### src/rtl/rs_station_param.sv
// Reservation station: holds dispatched ops, snoops the CDB for pending operands,
// and issues the oldest fully-ready entry over a valid/ready handshake.
module rs_entry #(
  parameter int DATA_W = 16,
  parameter int TAG_W  = 3,
  parameter int FUNC_W = 4,
  parameter int RD_W   = 4,
  parameter int CNT_W  = 5
) (
  input  logic              clk1,
  input  logic              rst_n,
  input  logic              flush,
  input  logic              wr,
  input  logic              clr,
  input  logic              dec,
  input  logic [CNT_W-1:0]  wr_age,
  input  logic [FUNC_W-1:0] wr_func,
  input  logic [TAG_W-1:0]  wr_rob,
  input  logic [RD_W-1:0]   wr_rd,
  input  logic              wr_rdy1,
  input  logic [DATA_W-1:0] wr_val1,
  input  logic [TAG_W-1:0]  wr_tag1,
  input  logic              wr_rdy2,
  input  logic [DATA_W-1:0] wr_val2,
  input  logic [TAG_W-1:0]  wr_tag2,
  input  logic              cdb_valid,
  input  logic [TAG_W-1:0]  cdb_tag,
  input  logic [DATA_W-1:0] cdb_data,
  output logic              valid,
  output logic              elig,
  output logic [FUNC_W-1:0] func,
  output logic [TAG_W-1:0]  rob,
  output logic [RD_W-1:0]   rd,
  output logic [DATA_W-1:0] val1,
  output logic [DATA_W-1:0] val2,
  output logic [CNT_W-1:0]  age
);
  logic             rdy1, rdy2;
  logic [TAG_W-1:0] tag1, tag2;

  always_ff @(posedge clk1 or negedge rst_n) begin
    if (!rst_n) begin
      valid <= 1'b0; func <= '0; rob <= '0; rd <= '0; age <= '0;
      rdy1 <= 1'b0; val1 <= '0; tag1 <= '0;
      rdy2 <= 1'b0; val2 <= '0; tag2 <= '0;
    end else if (flush) begin
      valid <= 1'b0;
      age   <= '0;
    end else if (wr) begin
      valid <= 1'b1; func <= wr_func; rob <= wr_rob; rd <= wr_rd; age <= wr_age;
      rdy1 <= wr_rdy1; val1 <= wr_val1; tag1 <= wr_tag1;
      rdy2 <= wr_rdy2; val2 <= wr_val2; tag2 <= wr_tag2;
    end else if (valid) begin
      if (clr) valid <= 1'b0;
      else begin
        if (dec) age <= age - CNT_W'(1);
        if (cdb_valid && !rdy1 && tag1 == cdb_tag) begin rdy1 <= 1'b1; val1 <= cdb_data; end
        if (cdb_valid && !rdy2 && tag2 == cdb_tag) begin rdy2 <= 1'b1; val2 <= cdb_data; end
      end
    end
  end

  assign elig = valid & rdy1 & rdy2;
endmodule

module rs_station_param #(
  parameter int DEPTH  = 4,
  parameter int DATA_W = 16,
  parameter int TAG_W  = 3,
  parameter int FUNC_W = 4,
  parameter int RD_W   = 4,
  parameter int CNT_W  = 5
) (
  input  logic              clk1,
  input  logic              rst_n,
  input  logic              flush,
  input  logic              disp_valid,
  output logic              disp_ready,
  input  logic [FUNC_W-1:0] disp_func,
  input  logic [TAG_W-1:0]  disp_rob,
  input  logic [RD_W-1:0]   disp_rd,
  input  logic              disp_op1_rdy,
  input  logic [DATA_W-1:0] disp_op1_val,
  input  logic [TAG_W-1:0]  disp_op1_tag,
  input  logic              disp_op2_rdy,
  input  logic [DATA_W-1:0] disp_op2_val,
  input  logic [TAG_W-1:0]  disp_op2_tag,
  input  logic              cdb_valid,
  input  logic [TAG_W-1:0]  cdb_tag,
  input  logic [DATA_W-1:0] cdb_data,
  output logic              iss_valid,
  input  logic              iss_ready,
  output logic [FUNC_W-1:0] iss_func,
  output logic [DATA_W-1:0] iss_op1,
  output logic [DATA_W-1:0] iss_op2,
  output logic [TAG_W-1:0]  iss_rob,
  output logic [RD_W-1:0]   iss_rd,
  output logic [CNT_W-1:0]  count
);
  logic [DEPTH-1:0]             e_valid, e_elig, sel_oh, free_oh;
  logic [DEPTH-1:0][FUNC_W-1:0] e_func;
  logic [DEPTH-1:0][TAG_W-1:0]  e_rob;
  logic [DEPTH-1:0][RD_W-1:0]   e_rd;
  logic [DEPTH-1:0][DATA_W-1:0] e_val1, e_val2;
  logic [DEPTH-1:0][CNT_W-1:0]  e_age;
  logic [CNT_W-1:0]             sel_age, new_age;
  logic                         disp_fire, iss_fire, byp1, byp2, found, taken;

  assign disp_ready = (count < CNT_W'(DEPTH));
  assign disp_fire  = disp_valid && disp_ready && !flush;
  assign iss_fire   = iss_valid && iss_ready && !flush;
  assign new_age    = iss_fire ? count - CNT_W'(1) : count;

  // An operand broadcast in the dispatch cycle would otherwise be missed forever.
  assign byp1 = cdb_valid && !disp_op1_rdy && (disp_op1_tag == cdb_tag);
  assign byp2 = cdb_valid && !disp_op2_rdy && (disp_op2_tag == cdb_tag);

  always_comb begin
    found   = 1'b0;
    sel_age = '0;
    sel_oh  = '0;
    free_oh = '0;
    taken   = 1'b0;
    for (int i = 0; i < DEPTH; i++)
      if (e_elig[i] && (!found || e_age[i] < sel_age)) begin
        found   = 1'b1;
        sel_age = e_age[i];
      end
    for (int i = 0; i < DEPTH; i++) begin
      if (e_elig[i] && e_age[i] == sel_age) sel_oh[i] = 1'b1;
      if (!e_valid[i] && !taken) begin free_oh[i] = 1'b1; taken = 1'b1; end
    end
  end

  always_comb begin
    iss_func = '0; iss_op1 = '0; iss_op2 = '0; iss_rob = '0; iss_rd = '0;
    for (int i = 0; i < DEPTH; i++)
      if (sel_oh[i]) begin
        iss_func = e_func[i]; iss_op1 = e_val1[i]; iss_op2 = e_val2[i];
        iss_rob  = e_rob[i];  iss_rd  = e_rd[i];
      end
  end
  assign iss_valid = found;

  for (genvar g = 0; g < DEPTH; g++) begin : g_ent
    rs_entry #(.DATA_W(DATA_W), .TAG_W(TAG_W), .FUNC_W(FUNC_W), .RD_W(RD_W), .CNT_W(CNT_W)) u_ent (
      .clk1(clk1), .rst_n(rst_n), .flush(flush),
      .wr(disp_fire && free_oh[g]),
      .clr(iss_fire && sel_oh[g]),
      .dec(iss_fire && (e_age[g] > sel_age)),
      .wr_age(new_age), .wr_func(disp_func), .wr_rob(disp_rob), .wr_rd(disp_rd),
      .wr_rdy1(disp_op1_rdy | byp1), .wr_val1(byp1 ? cdb_data : disp_op1_val), .wr_tag1(disp_op1_tag),
      .wr_rdy2(disp_op2_rdy | byp2), .wr_val2(byp2 ? cdb_data : disp_op2_val), .wr_tag2(disp_op2_tag),
      .cdb_valid(cdb_valid), .cdb_tag(cdb_tag), .cdb_data(cdb_data),
      .valid(e_valid[g]), .elig(e_elig[g]), .func(e_func[g]), .rob(e_rob[g]), .rd(e_rd[g]),
      .val1(e_val1[g]), .val2(e_val2[g]), .age(e_age[g])
    );
  end

  always_ff @(posedge clk1 or negedge rst_n) begin
    if (!rst_n)                       count <= '0;
    else if (flush)                   count <= '0;
    else if (disp_fire && !iss_fire)  count <= count + CNT_W'(1);
    else if (iss_fire && !disp_fire)  count <= count - CNT_W'(1);
  end
endmodule

### config.mk
export PLATFORM = ihp-sg13g2
export DESIGN_NAME = rs_station_param
export DESIGN_NICKNAME = d
export VERILOG_FILES = /design/src/rtl/rs_station_param.sv
export SDC_FILE = /design/constraint.sdc
export NUM_CORES = 1
export LEC_CHECK = 0
export BUFFER_PORTS_ARGS = -buffer_cell sg13g2_buf_2
export CAP_MARGIN = 20
export CORE_MARGIN = 24
export CORE_UTILIZATION = 55
export DETAILED_ROUTE_END_ITERATION = 16
export PLACE_DENSITY = 0.84
export SLEW_MARGIN = 20
export SYNTH_ARGS = -nofsm -noshare
export SYNTH_HDL_FRONTEND = slang
export SYNTH_SLANG_ARGS = --single-unit
### constraint.sdc
create_clock -name clk1 -period 6.3 [get_ports clk1]
set_input_delay 0.945 -clock clk1 [delete_from_list [all_inputs] [get_ports clk1]]
set_output_delay 0.945 -clock clk1 [all_outputs]
set_load 0.05 [all_outputs]
==> results by group, run 1 <==
Layout
  • Most common cell after layout, fill and taps aside: dfrbpq_1
  • Fraction of layout cells with a size suffix above 1: 0.0883
  • # fillers: 2,422
  • # diodes: 0
  • Most frequent cells in the layout: 233 x dfrbpq_1, 211 x buf_1, 197 x o21ai_1, 177 x mux2_1, 172 x nand2_1
  • Fin area: 0.0300 sq mm
  • Layout area overhead: 7.39%
  • Final net count: 2,057
  • Fin util: 0.608

Setup path
  • Critical Path Start Type: register
  • Worst-path fanout max: 8
  • Worst path cell trace: nand2b_1 > nand4_1 > a21o_1 > a221oi_1 > buf_2 > a22oi_1 > o21ai_1 > o21ai_1 > o21ai_1 > nand2_1 > buf_1 > buf_1 > a22oi_1 > a21oi_1 > nor4_2 > and4_1 > buf_1 > buf_1 > buf_1 > nor3_1 > a22oi_1 > buf_2
  • CP arrival: 4.80 ns
  • Crit-path max cell delay: 0.34 ns
  • Crit-path slowest cell: and4_1
  • Required @ worst endpoint: 5.35 ns
  • Critical path capture point type: output port
  • Crit path kind: reg -> out
  • Cells on worst reg2reg path: 18
  • Cell mode on critical path: buf_1

Worst hold path
  • HP Class: reg -> reg
  • Cell depth of the worst hold path: 2

STA
  • Max-fanout violation count: 0
  • Fmax achieved: 174 MHz
  • RSZ-0062 raised after global routing: false
  • Worst-Margin Slew: 0.715 ns
  • Final setup fails: 0
  • Minimum clock period: 5.74 ns
  • Worst clock skew: 0.0160 ns
  • Final slew viol count: 0
  • Rel. slew slack: 0.715
  • Fin crit share: 0.912
  • Worst hold margin: 0.288 ns
  • Final Hold Violating Endpoints: 0
  • Setup TNS: 0 ns

Clock tree
  • Clk pin slew, worst setup/hold paths: 0.03 ns
  • Clk sink count: 233
  • Worst skew pair latency: 0.30 ns
  • H-tree level count: 3
  • Inserted Clock Buffers: 39
  • Root buffer cell: buf_8
  • Deepest clock path buffer count: 3
  • TritonCTS clock tree: done

Placed design
  • Post-DP Area: 0.0282 sq mm
  • Port bufs: 125
  • Dpl hpwl: 52,400 um
  • GP Congestion: 0.600

Synth
  • Most used flip-flop cell after synthesis: dfrbpq_1
  • Top cells by area, synth: dfrbpq_1 41%, mux2_1 11%, o21ai_1 6.4%, nand2_1 4.5%, buf_1 4.1%
  • Net Count, Synth: 1,911
  • Synth Area per Inst: 15.2 sq um
  • Mapped cell area: 0.0279 sq mm
  • Netlist cell types: 35
  • Syn. warnings: 1
  • Syn Inst Count: 1,835
  • Post-synthesis sequential area ratio: 0.409
  • Synth Register Bits: 233
  • Area leader, netlist: dfrbpq_1
  • Synth top area share: 0.409

Routing
  • Vias: 14,900
  • Routed wire per std cell: 34.1 um
  • DR pass1 iterations: 5
  • # DRC: 0
  • Via density: 7.51
  • DRT Wirelength: 67,600 um
  • First DRT Iteration DRCs: 1,250
  • DRT antenna net count: 0

GRT
  • First-pass GRT wire length: 102,000 um
  • Gr ovfl total: 0
  • Total GRT Usage: 0.116
  • Largest net degree at the start of global routing: 9
  • Vias in the first global route: 14,200
  • Initial antenna violation count: 0

Floorplan
  • Die H: 273 um
  • # IOs: 126
  • Die Footprint: 0.0747 sq mm
  • Core Region: 0.0494 sq mm
  • Initial core utilization: 0.566
  • # rows: 58
  • Die width: 273 um
  • N_taps: 0

Power and ir drop
  • Switching Fraction: 0.237
  • Leakage power: 1420 nW
  • Reg power frac: 0.544
  • Comb pwr share: 0.193
  • Sw Pwr: 0.00119 W
  • P per Cell Area: 167 mW/mm^2
  • Worst IR Drop VDD: 0.00269 V
  • Clock share of power: 0.263
  • Pint: 0.00382 W

Job
  • Max cap viols: 0

Status
  • Status: finished, final reports clean
[registers in the layout, summed over array words and instances, names as in the netlist, 12 cells and up]
name	flops
g_ent.u_ent.val2	64
g_ent.u_ent.rob	12
g_ent.u_ent.val1	64
g_ent.u_ent.tag1	12
g_ent.u_ent.rd	16
g_ent.u_ent.age	20
g_ent.u_ent.func	16
g_ent.u_ent.tag2	12
[synth_stat cells, drive strengths merged, types with 27 or more instances]
master / instances
inv: 81
nor2: 115
nor4: 48
nor3: 77
a21oi: 116
nand2b: 33
xnor2: 27
nand3: 89
a22oi: 60
dfrbpq: 233
o21ai: 197
mux2: 177
nand4: 27
buf: 232
nand2: 172
[path summary, 6_finish.rpt]
check | start | to | slack (ns)
hold / removal | g_ent[2].u_ent.val1[12]$_DFFE_PN0P_ | g_ent[2].u_ent.val1[12]$_DFFE_PN0P_ | 0.29
setup reg to reg | g_ent[0].u_ent.age[2]$_DFFE_PN0P_ | g_ent[3].u_ent.val2[14]$_DFFE_PN0P_ | 1.90
max in group asynchronous | rst_n | g_ent[3].u_ent.age[2]$_DFFE_PN0P_ | 3.94
min in group asynchronous | rst_n | g_ent[2].u_ent.val2[8]$_DFFE_PN0P_ | 0.87
setup / recovery | g_ent[0].u_ent.age[2]$_DFFE_PN0P_ | iss_op1[0] | 0.56
hold reg to reg | g_ent[2].u_ent.val1[12]$_DFFE_PN0P_ | g_ent[2].u_ent.val1[12]$_DFFE_PN0P_ | 0.29
[power groups by stage]
stage / sequential (W) / combinational (W) / clock (W)
6_report: 0.00273 / 0.000964 / 0.00132
5_1_grt: 0.00275 / 0.00104 / 0.00136
4_1_cts: 0.00272 / 0.000943 / 0.00131
3_5_place_dp: 0.00273 / 0.000932 / 0
3_3_place_gp: 0.00272 / 0.000903 / 0
2_1_floorplan: 0.00269 / 0.000745 / 0
[repair_timing]
item	in CTS	in global routing
setup buffers	0	7
setup endpoints to repair	0	31
gates resized for setup	0	0
hold buffers	0	0
[metal layers]
metal   vias to the layer above  wire, um  global-route usage
Metal1                     6878         -                   -
Metal2                     6983     32400               0.293
Metal3                     1000     28400               0.173
Metal4                       25      6760              0.0131
Metal5                        -       127                   0
[through the flow]
stage / cells / setup slack [ns] / total power, W
floorplan: 1835 / 2.22 / 0.00343
global placement: 1933 / 0.842 / 0.00362
detailed placement: 1933 / 0.604 / 0.00367
CTS: 1976 / 0.262 / 0.00498
global route: 1983 / 0.285 / 0.00515
finish: 1983 / 0.556 / 0.00501
[area by class of cell]
type / instances / area, sq um / share of cell area
multi-input combinational: 1289 / 13800 / 0.458
sequential: 233 / 11400 / 0.381
timing repair buffer: 337 / 2670 / 0.0892
clock buffer: 42 / 1710 / 0.0570
inverter: 81 / 443 / 0.0148
clock inverter: 1 / 5.44 / 0.000181
[logic make-up (layout without fill, tap and decap cells)]
kind of cell           Yosys count  after routing  synth area share
multiplexers                   177            177             0.115
AO/OA/AOI/OAI                  415            415             0.146
flip-flops                     233            233             0.409
buffers and inverters          313            461            0.0991
XOR/XNOR                        48             48            0.0249
AND/OR/NAND/NOR                649            649             0.206
[worst max-delay path, delay by kind of cell (launching register included)]
family | cells | cell delay, ns
AO/OA/AOI/OAI | 9 | 1.68
flip-flops | 1 | 0.26
buffers and inverters | 7 | 1.34
AND/OR/NAND/NOR | 6 | 1.21
Power figures use the tool's default switching activity.
==> run 2: changes to the inputs <==
Settings changed: CORE_UTILIZATION 55 to 43, PLACE_DENSITY 0.84 to 0.7, RECOVER_POWER from default to 50.
==> run 2 against run 1 <==
Via count decreased by 2.9%. Hold slack got worse by 0.0012 ns. Non-clock buffer count unchanged. Wire length increased by 1.1%. Die area increased by 23%. Critical path depth increased by 1. Sequential power about the same. Power decreased by 0.33%. Final cell count unchanged. First-iteration DRC count decreased by 14%. Count of clock-buffer cells in the layout unchanged. Setup slack got worse by 0.019 ns. Largest power group unchanged. Highest routed layer unchanged.
==> results by group, run 2 (synthesized netlist as in run 1, its figures left out) <==
Routing
  • Routed wire per std cell: 34.5 um (+1.1%)
  • First DRT Iteration DRCs: 1,080 (-14%)
  • DR pass1 iterations: 5 (unchanged)
  • Vias: 14,500 (-2.9%)
  • DRT Wirelength: 68,400 um (+1.1%)
  • DRT antenna net count: 0 (unchanged)
  • # DRC: 0 (unchanged)
  • Via density: 7.29 (-2.9%)

Floorplan
  • Die width: 303 um (+11%)
  • N_taps: 0 (unchanged)
  • Core Region: 0.0635 sq mm (+29%)
  • Initial core utilization: 0.440 (-0.126)
  • # rows: 66 (+14%)
  • Die Footprint: 0.0917 sq mm (+23%)
  • # IOs: 126 (unchanged)
  • Die H: 303 um (+11%)

GRT
  • Total GRT Usage: 0.0944 (-0.0219)
  • Gr ovfl total: 0 (unchanged)
  • First-pass GRT wire length: 103,000 um (+1.1%)
  • Initial antenna violation count: 0 (unchanged)
  • Largest net degree at the start of global routing: 9 (unchanged)
  • Vias in the first global route: 14,100 (-0.049%)

STA
  • Final WS setup: 0.537 ns (-0.0187 ns)
  • Final setup fails: 0 (unchanged)
  • Setup TNS: 0 ns (unchanged)
  • Final slew viol count: 0 (unchanged)
  • Minimum clock period: 5.76 ns (+0.0187 ns)
  • Final Hold Violating Endpoints: 0 (unchanged)
  • Worst-Margin Slew: 0.677 ns (-0.0377 ns)
  • Fmax achieved: 174 MHz (-0.33%)
  • RSZ-0062 raised after global routing: false
  • Fin crit share: 0.915 (+0.00297)
  • Max-fanout violation count: 0 (unchanged)
  • Worst hold margin: 0.286 ns (-0.00121 ns)
  • Rel. slew slack: 0.730 (+0.0150)
  • Worst clock skew: 0.0138 ns (-0.00221 ns)

Power and ir drop
  • Comb pwr share: 0.190 (-0.003)
  • Leakage power: 2260 nW (+59%)
  • P per Cell Area: 166 mW/mm^2 (-0.28%)
  • Switching Fraction: 0.234 (-0.00235)
  • Clock share of power: 0.264 (about the same)
  • Worst IR Drop VDD: 0.0121 V (+350%)
  • Pint: 0.00382 W (about the same)
  • Sw Pwr: 0.00117 W (-1.3%)
  • Reg power frac: 0.546 (+0.002)
  • Total power: 0.00499 W (-0.33%)

Layout
  • Most frequent cells in the layout: 233 x dfrbpq_1, 220 x buf_1, 197 x o21ai_1, 177 x mux2_1, 172 x nand2_1
  • Fraction of layout cells with a size suffix above 1: 0.0837 (-0.00454)
  • Final net count: 2,057 (unchanged)
  • # diodes: 0 (unchanged)
  • Most common cell after layout, fill and taps aside: dfrbpq_1
  • Fin cells: 1,983 (unchanged)
  • Layout area overhead: 7.33% (about the same)
  • Top flop regs: g_ent.u_ent.val1 (64), g_ent.u_ent.val2 (64), g_ent.u_ent.age (20)

Worst hold path
  • Cell depth of the worst hold path: 2 (unchanged)
  • HP Class: reg -> reg

Clock tree
  • H-tree level count: 3 (unchanged)
  • Deepest clock path buffer count: 3 (unchanged)
  • Clk sink count: 233 (unchanged)
  • Inserted Clock Buffers: 39 (unchanged)
  • Worst skew pair latency: 0.30 ns (about the same)
  • Clk pin slew, worst setup/hold paths: 0.03 ns (about the same)
  • Root buffer cell: buf_8
  • TritonCTS clock tree: done

Placed design
  • Dpl cells: 1,937 (+0.21%)
  • Dpl hpwl: 54,400 um (+3.8%)
  • Pre-CTS setup slack: 0.710 ns (+0.106 ns)
  • Port bufs: 125 (unchanged)
  • GP Congestion: 0.587 (-2.2%)

Setup path
  • Critical Path Start Type: register
  • CP arrival: 4.82 ns (+0.02 ns)
  • Cell mode on critical path: buf_1
  • Crit path buf inv count: 9 (+2)
  • Worst path cell trace: inv_2 > nand4_1 > a21o_1 > a221oi_1 > buf_2 > a22oi_1 > o21ai_1 > a21oi_1 > buf_1 > o21ai_1 > nand2_1 > buf_1 > buf_1 > a22oi_1 > nand3_1 > a221oi_1 > and3_2 > buf_1 > buf_1 > buf_1 > nand3_1 > a22oi_1 > buf_2
  • Crit-path max cell delay: 0.33 ns (about the same)
  • Top Family by Delay on Critical Path: compound AO/OA/AOI/OAI gates
  • Worst-path fanout max: 8 (unchanged)
  • Cells on worst reg2reg path: 19 (+1)
  • Critical path capture point type: output port
  • Crit-path slowest cell: o21ai_1
  • Crit path kind: reg -> out
  • Worst path depth: 23 (+4.5%)
  • Required @ worst endpoint: 5.35 ns (about the same)

Status
  • Status: finished, final reports clean

Job
  • Max cap viols: 0 (unchanged)
## run 2: cell count changes in the layout (fill, tap and decap cells not counted)
cell   before  now
buf_2     126  117
buf_1     211  220
## run 2: final timing paths
kind | from | slack, ns | end
setup / recovery | g_ent[1].u_ent.age[0]$_DFFE_PN0P_ | 0.54 | iss_op1[13]
setup reg to reg | g_ent[1].u_ent.age[0]$_DFFE_PN0P_ | 1.56 | g_ent[3].u_ent.val2[9]$_DFFE_PN0P_
max in group asynchronous | rst_n | 4.17 | g_ent[3].u_ent.tag2[2]$_DFFE_PN0P_
hold reg to reg | g_ent[2].u_ent.val1[4]$_DFFE_PN0P_ | 0.29 | g_ent[2].u_ent.val1[4]$_DFFE_PN0P_
min in group asynchronous | rst_n | 1.09 | g_ent[0].u_ent.rob[1]$_DFFE_PN0P_
hold / removal | g_ent[2].u_ent.val1[4]$_DFFE_PN0P_ | 0.29 | g_ent[2].u_ent.val1[4]$_DFFE_PN0P_
## run 2: worst register-to-register path: cells and delay by family (launching register included)
family | cells | stage delay (ns)
flip-flops | 1 | 0.25
buffers and inverters | 7 | 1.44
AND/OR/NAND/NOR | 2 | 0.36
multiplexers | 1 | 0.22
AO/OA/AOI/OAI | 9 | 2.35
## run 2: per-layer routing
metal / global-route usage / routed length, um / up-vias
Metal2: 0.234 / 33200 / 6893
Metal5: 0 / 66 / -
Metal3: 0.148 / 30300 / 689
Metal1: - / - / 6863
Metal4: 0.00491 / 4790 / 11
## run 2: stage by stage
| step | utilization | area [sq um] |
|---|---|---|
| final | 0.472 | 30000 |
| after detailed placement | 0.445 | 28300 |
| after global placement | 0.445 | 28300 |
| after floorplan | - | 27900 |
| after CTS | 0.472 | 30000 |
| after global routing | 0.472 | 30000 |
## run 2: cell type report
class,instances,area (sq um)
Fill cell,3736,33500
Clock buffer,42,1710
Sequential cell,233,11400
Multi-Input combinational cell,1289,13800
Clock inverter,1,5.44
Inverter,81,443
Timing Repair Buffer,337,2660
## run 2: repair_timing
item,in CTS,in global routing
setup endpoints to repair,0,24
setup buffers,0,3
hold endpoints to repair,0,0
gates resized for setup,0,0
hold buffers,0,0
## run 2: power by group through the flow
stage / sequential (W) / clock (W) / combinational (W)
2_1_floorplan: 0.00269 / 0 / 0.000745
3_3_place_gp: 0.00273 / 0 / 0.000914
3_5_place_dp: 0.00273 / 0 / 0.000932
4_1_cts: 0.00272 / 0.00132 / 0.000938
5_1_grt: 0.00275 / 0.00137 / 0.00103
6_report: 0.00272 / 0.00132 / 0.000948
==> run 3: changes to the inputs <==
Settings changed: ABC_AREA from default to 1, CELL_PAD_IN_SITES_DETAIL_PLACEMENT from default to 2, CELL_PAD_IN_SITES_GLOBAL_PLACEMENT from default to 2, CORE_UTILIZATION 43 to 42, PLACE_DENSITY 0.7 to 0.95, SYNTH_HIERARCHICAL from default to 1.
==> run 3 against run 2 <==
Count of clock-buffer cells in the layout unchanged. Largest cell class unchanged. Maximum frequency decreased by 1.3%. Hold slack improved by 0.014 ns. Core utilization about the same. Final cell count increased by 23%. First-iteration DRC count increased by 14%. Highest routed layer unchanged. Critical endpoint is now iss_op2[11].
==> results by group, run 3 <==
Routing
  • # DRC: 0 (unchanged)
  • DR pass1 iterations: 5 (unchanged)
  • Metal4 WL: 6280 um (+31%)
  • DRT Wirelength: 92,800 um (+36%)
  • Via density: 6.78 (-7.0%)
  • Metal2 wire length: 50,600 um (+52%)
  • DRT antenna net count: 0 (unchanged)
  • Vias: 16,500 (+14%)
  • Routed wire per std cell: 38.2 um (+11%)
  • First DRT Iteration DRCs: 1,234 (+14%)
  • DR WL Metal3: 35,800 um (+18%)

Worst hold path
  • HP Class: reg -> reg

Synth
  • Top cells by area, synth: dfrbpq_1 39%, nand2_2 11%, nand2_1 10%, nand3_1 7.3%, o21ai_1 6.2%
  • Synth top area share: 0.393 (-0.0157)
  • Netlist cell types: 34 (-2.9%)
  • Synth Register Bits: 233 (unchanged)
  • Syn Inst Count: 2,174 (+18%)
  • Area leader, netlist: dfrbpq_1
  • Synth Area per Inst: 13.4 sq um (-12%)
  • Most used flip-flop cell after synthesis: dfrbpq_1
  • Net Count, Synth: 2,250 (+18%)
  • Mapped cell area: 0.0290 sq mm (+4.0%)
  • Top post-synthesis cells by count: 420 x nand2_1, 290 x nand2_2, 263 x inv_1
  • Top-count cell post-synth: nand2_1
  • Post-synthesis sequential area ratio: 0.393 (-0.0157)
  • Syn. warnings: 7 (+6)

Layout
  • # fillers: 4,524 (+21%)
  • Most common cell after layout, fill and taps aside: nand2_1
  • Layout area overhead: 9.84%
  • Final net count: 2,505 (+22%)
  • Register area: 0.0114 sq mm (unchanged)
  • Top flop regs: g_ent.u_ent/val1 (64), g_ent.u_ent/val2 (64), g_ent.u_ent/age (20)
  • # diodes: 0 (unchanged)
  • Fin util: 0.473 (about the same)
  • Fraction of layout cells with a size suffix above 1: 0.219 (+0.136)
  • Area occupied by multi-input gates: 0.0146 sq mm (+6.3%)
  • Most frequent cells in the layout: 420 x nand2_1, 290 x nand2_2, 267 x inv_1, 233 x nand3_1, 233 x dfrbpq_1

Floorplan
  • Die H: 311 um (+2.7%)
  • Core Region: 0.0675 sq mm (+6.3%)
  • Die Footprint: 0.0967 sq mm (+5.4%)
  • # rows: 68 (+3.0%)
  • N_taps: 0 (unchanged)
  • # IOs: 126 (unchanged)
  • Initial core utilization: 0.430 (-0.00969)
  • Die width: 311 um (+2.7%)

GRT
  • Initial antenna violation count: 0 (unchanged)
  • First-pass GRT wire length: 138,000 um (+34%)
  • Vias in the first global route: 16,900 (+19%)
  • Gr ovfl total: 0 (unchanged)
  • Total GRT Usage: 0.122 (+0.0280)
  • Largest net degree at the start of global routing: 9 (unchanged)

STA
  • Final WS setup: 0.459 ns (-0.0777 ns)
  • Max-fanout violation count: 0 (unchanged)
  • Fmax achieved: 171 MHz (-1.3%)
  • RSZ-0062 raised after global routing: false
  • Minimum clock period: 5.84 ns (+0.0777 ns)
  • Final slew viol count: 0 (unchanged)
  • Worst hold margin: 0.301 ns (+0.0144 ns)
  • Worst-Margin Slew: 0.700 ns (+0.0225 ns)
  • Rel. slew slack: 0.721 (-0.00896)
  • Setup TNS: 0 ns (unchanged)
  • Final Hold Violating Endpoints: 0 (unchanged)
  • Final setup fails: 0 (unchanged)
  • Worst clock skew: 0.0151 ns (+0.00132 ns)
  • Fin crit share: 0.927 (+0.0123)

Setup path
  • Worst reg-to-reg setup slack: 1.45 ns (-0.11 ns)
  • Crit path kind: reg -> out
  • Crit-path max cell delay: 0.41 ns (+0.08 ns)
  • Worst-path fanout max: 8 (unchanged)
  • Critical Path Start Type: register
  • Required @ worst endpoint: 5.35 ns (about the same)
  • Critical path capture point type: output port
  • CP arrival: 4.90 ns (+0.08 ns)
  • Crit-path slowest cell: nor3_1
  • Cell mode on critical path: nand2_2

Power and ir drop
  • P per Cell Area: 151 mW/mm^2 (-9.4%)
  • Worst IR Drop VDD: 0.00418 V (-65%)
  • Leakage power: 2350 nW (+4.3%)

Clock tree
  • Post-cts resize count: 0 (unchanged)
  • TritonCTS clock tree: done
  • Worst skew pair latency: 0.31 ns (about the same)
  • Clk pin slew, worst setup/hold paths: 0.03 ns (about the same)
  • Clk sink count: 233 (unchanged)
  • Inserted Clock Buffers: 39 (unchanged)
  • Deepest clock path buffer count: 3 (unchanged)
  • H-tree level count: 3 (unchanged)
  • Hold-fix buffers, CTS: 0 (unchanged)
  • Post-CTS setup buffer count: 0 (unchanged)
  • Root buffer cell: buf_8

Job
  • Max cap viols: 0 (unchanged)

Placed design
  • GP Congestion: 0.567 (-3.3%)
  • Pre-CTS setup slack: 0.967 ns (+0.256 ns)
  • Dpl hpwl: 68,400 um (+26%)
  • Port bufs: 125 (unchanged)

Status
  • Status: finished, final reports clean
run 3: changes by cell type in the layout (fill, tap and decap cells not counted), sizes merged, moves of 39 or more:
cell / change
nor2b: +45
a21oi: -46
nor3: -64
a22oi: -39
nor4: -46
nand2: +538
mux2: -118
nand3: +144
inv: +210
run 3: final cells by class:
cell class,count,share of cell area
clock buffer,42,0.0536
clock inverter,1,0.000171
inverter,291,0.0514
multi-input combinational,1547,0.458
sequential,233,0.358
timing repair buffer,317,0.0788
run 3: per-layer routing:
metal | share of wire | global-route usage
Metal5 | 0.0013 | 0
Metal4 | 0.068 | 0.0118
Metal3 | 0.39 | 0.167
Metal2 | 0.54 | 0.330
run 3: worst paths after layout:
check / cells past startpoint / start / endpoint
setup / recovery: 33 / g_ent[1].u_ent/valid$_DFF_PN0_ / iss_op2[11]
hold / removal: 2 / g_ent[1].u_ent/val2[0]$_DFFE_PN0P_ / g_ent[1].u_ent/val2[0]$_DFFE_PN0P_
setup reg to reg: 35 / g_ent[1].u_ent/valid$_DFF_PN0_ / g_ent[0].u_ent/val1[7]$_DFFE_PN0P_
hold reg to reg: 2 / g_ent[1].u_ent/val2[0]$_DFFE_PN0P_ / g_ent[1].u_ent/val2[0]$_DFFE_PN0P_
max in group asynchronous: 7 / rst_n / g_ent[3].u_ent/rob[2]$_DFFE_PN0P_
min in group asynchronous: 1 / rst_n / g_ent[2].u_ent/val2[11]$_DFFE_PN0P_
run 3: through the flow:
step,cells,cell area [sq um],power [W]
after detailed placement,2388,30200,0.00341
final,2431,31900,0.00481
after global placement,2388,30200,0.00333
after CTS,2431,31900,0.00480
after floorplan,2174,29000,0.00311
after global routing,2431,31900,0.00496
run 3: where the power goes:
group | internal [W] | switching [W]
combinational | 0.000322 | 0.000492
sequential | 0.00246 | 0.000170
clock | 0.000865 | 0.000498
run 3: worst max-delay path: cells and delay by family, from the launching register on:
kind / cells / cell delay, ns
AND/OR/NAND/NOR: 22 / 2.47
buffers and inverters: 7 / 1.24
flip-flops: 1 / 0.24
AO/OA/AOI/OAI: 4 / 0.63
run 3: logic make-up (layout without fill, tap and decap cells):
| logic type | after synthesis | in the layout | share of synthesized area |
|---|---|---|---|
| flops | 233 | 233 | 0.393 |
| xor+xnor | 26 | 26 | 0.0130 |
| buf+inv | 394 | 651 | 0.104 |
| simple gates | 1172 | 1172 | 0.354 |
| compound gates | 290 | 290 | 0.0997 |
| mux | 59 | 59 | 0.0369 |
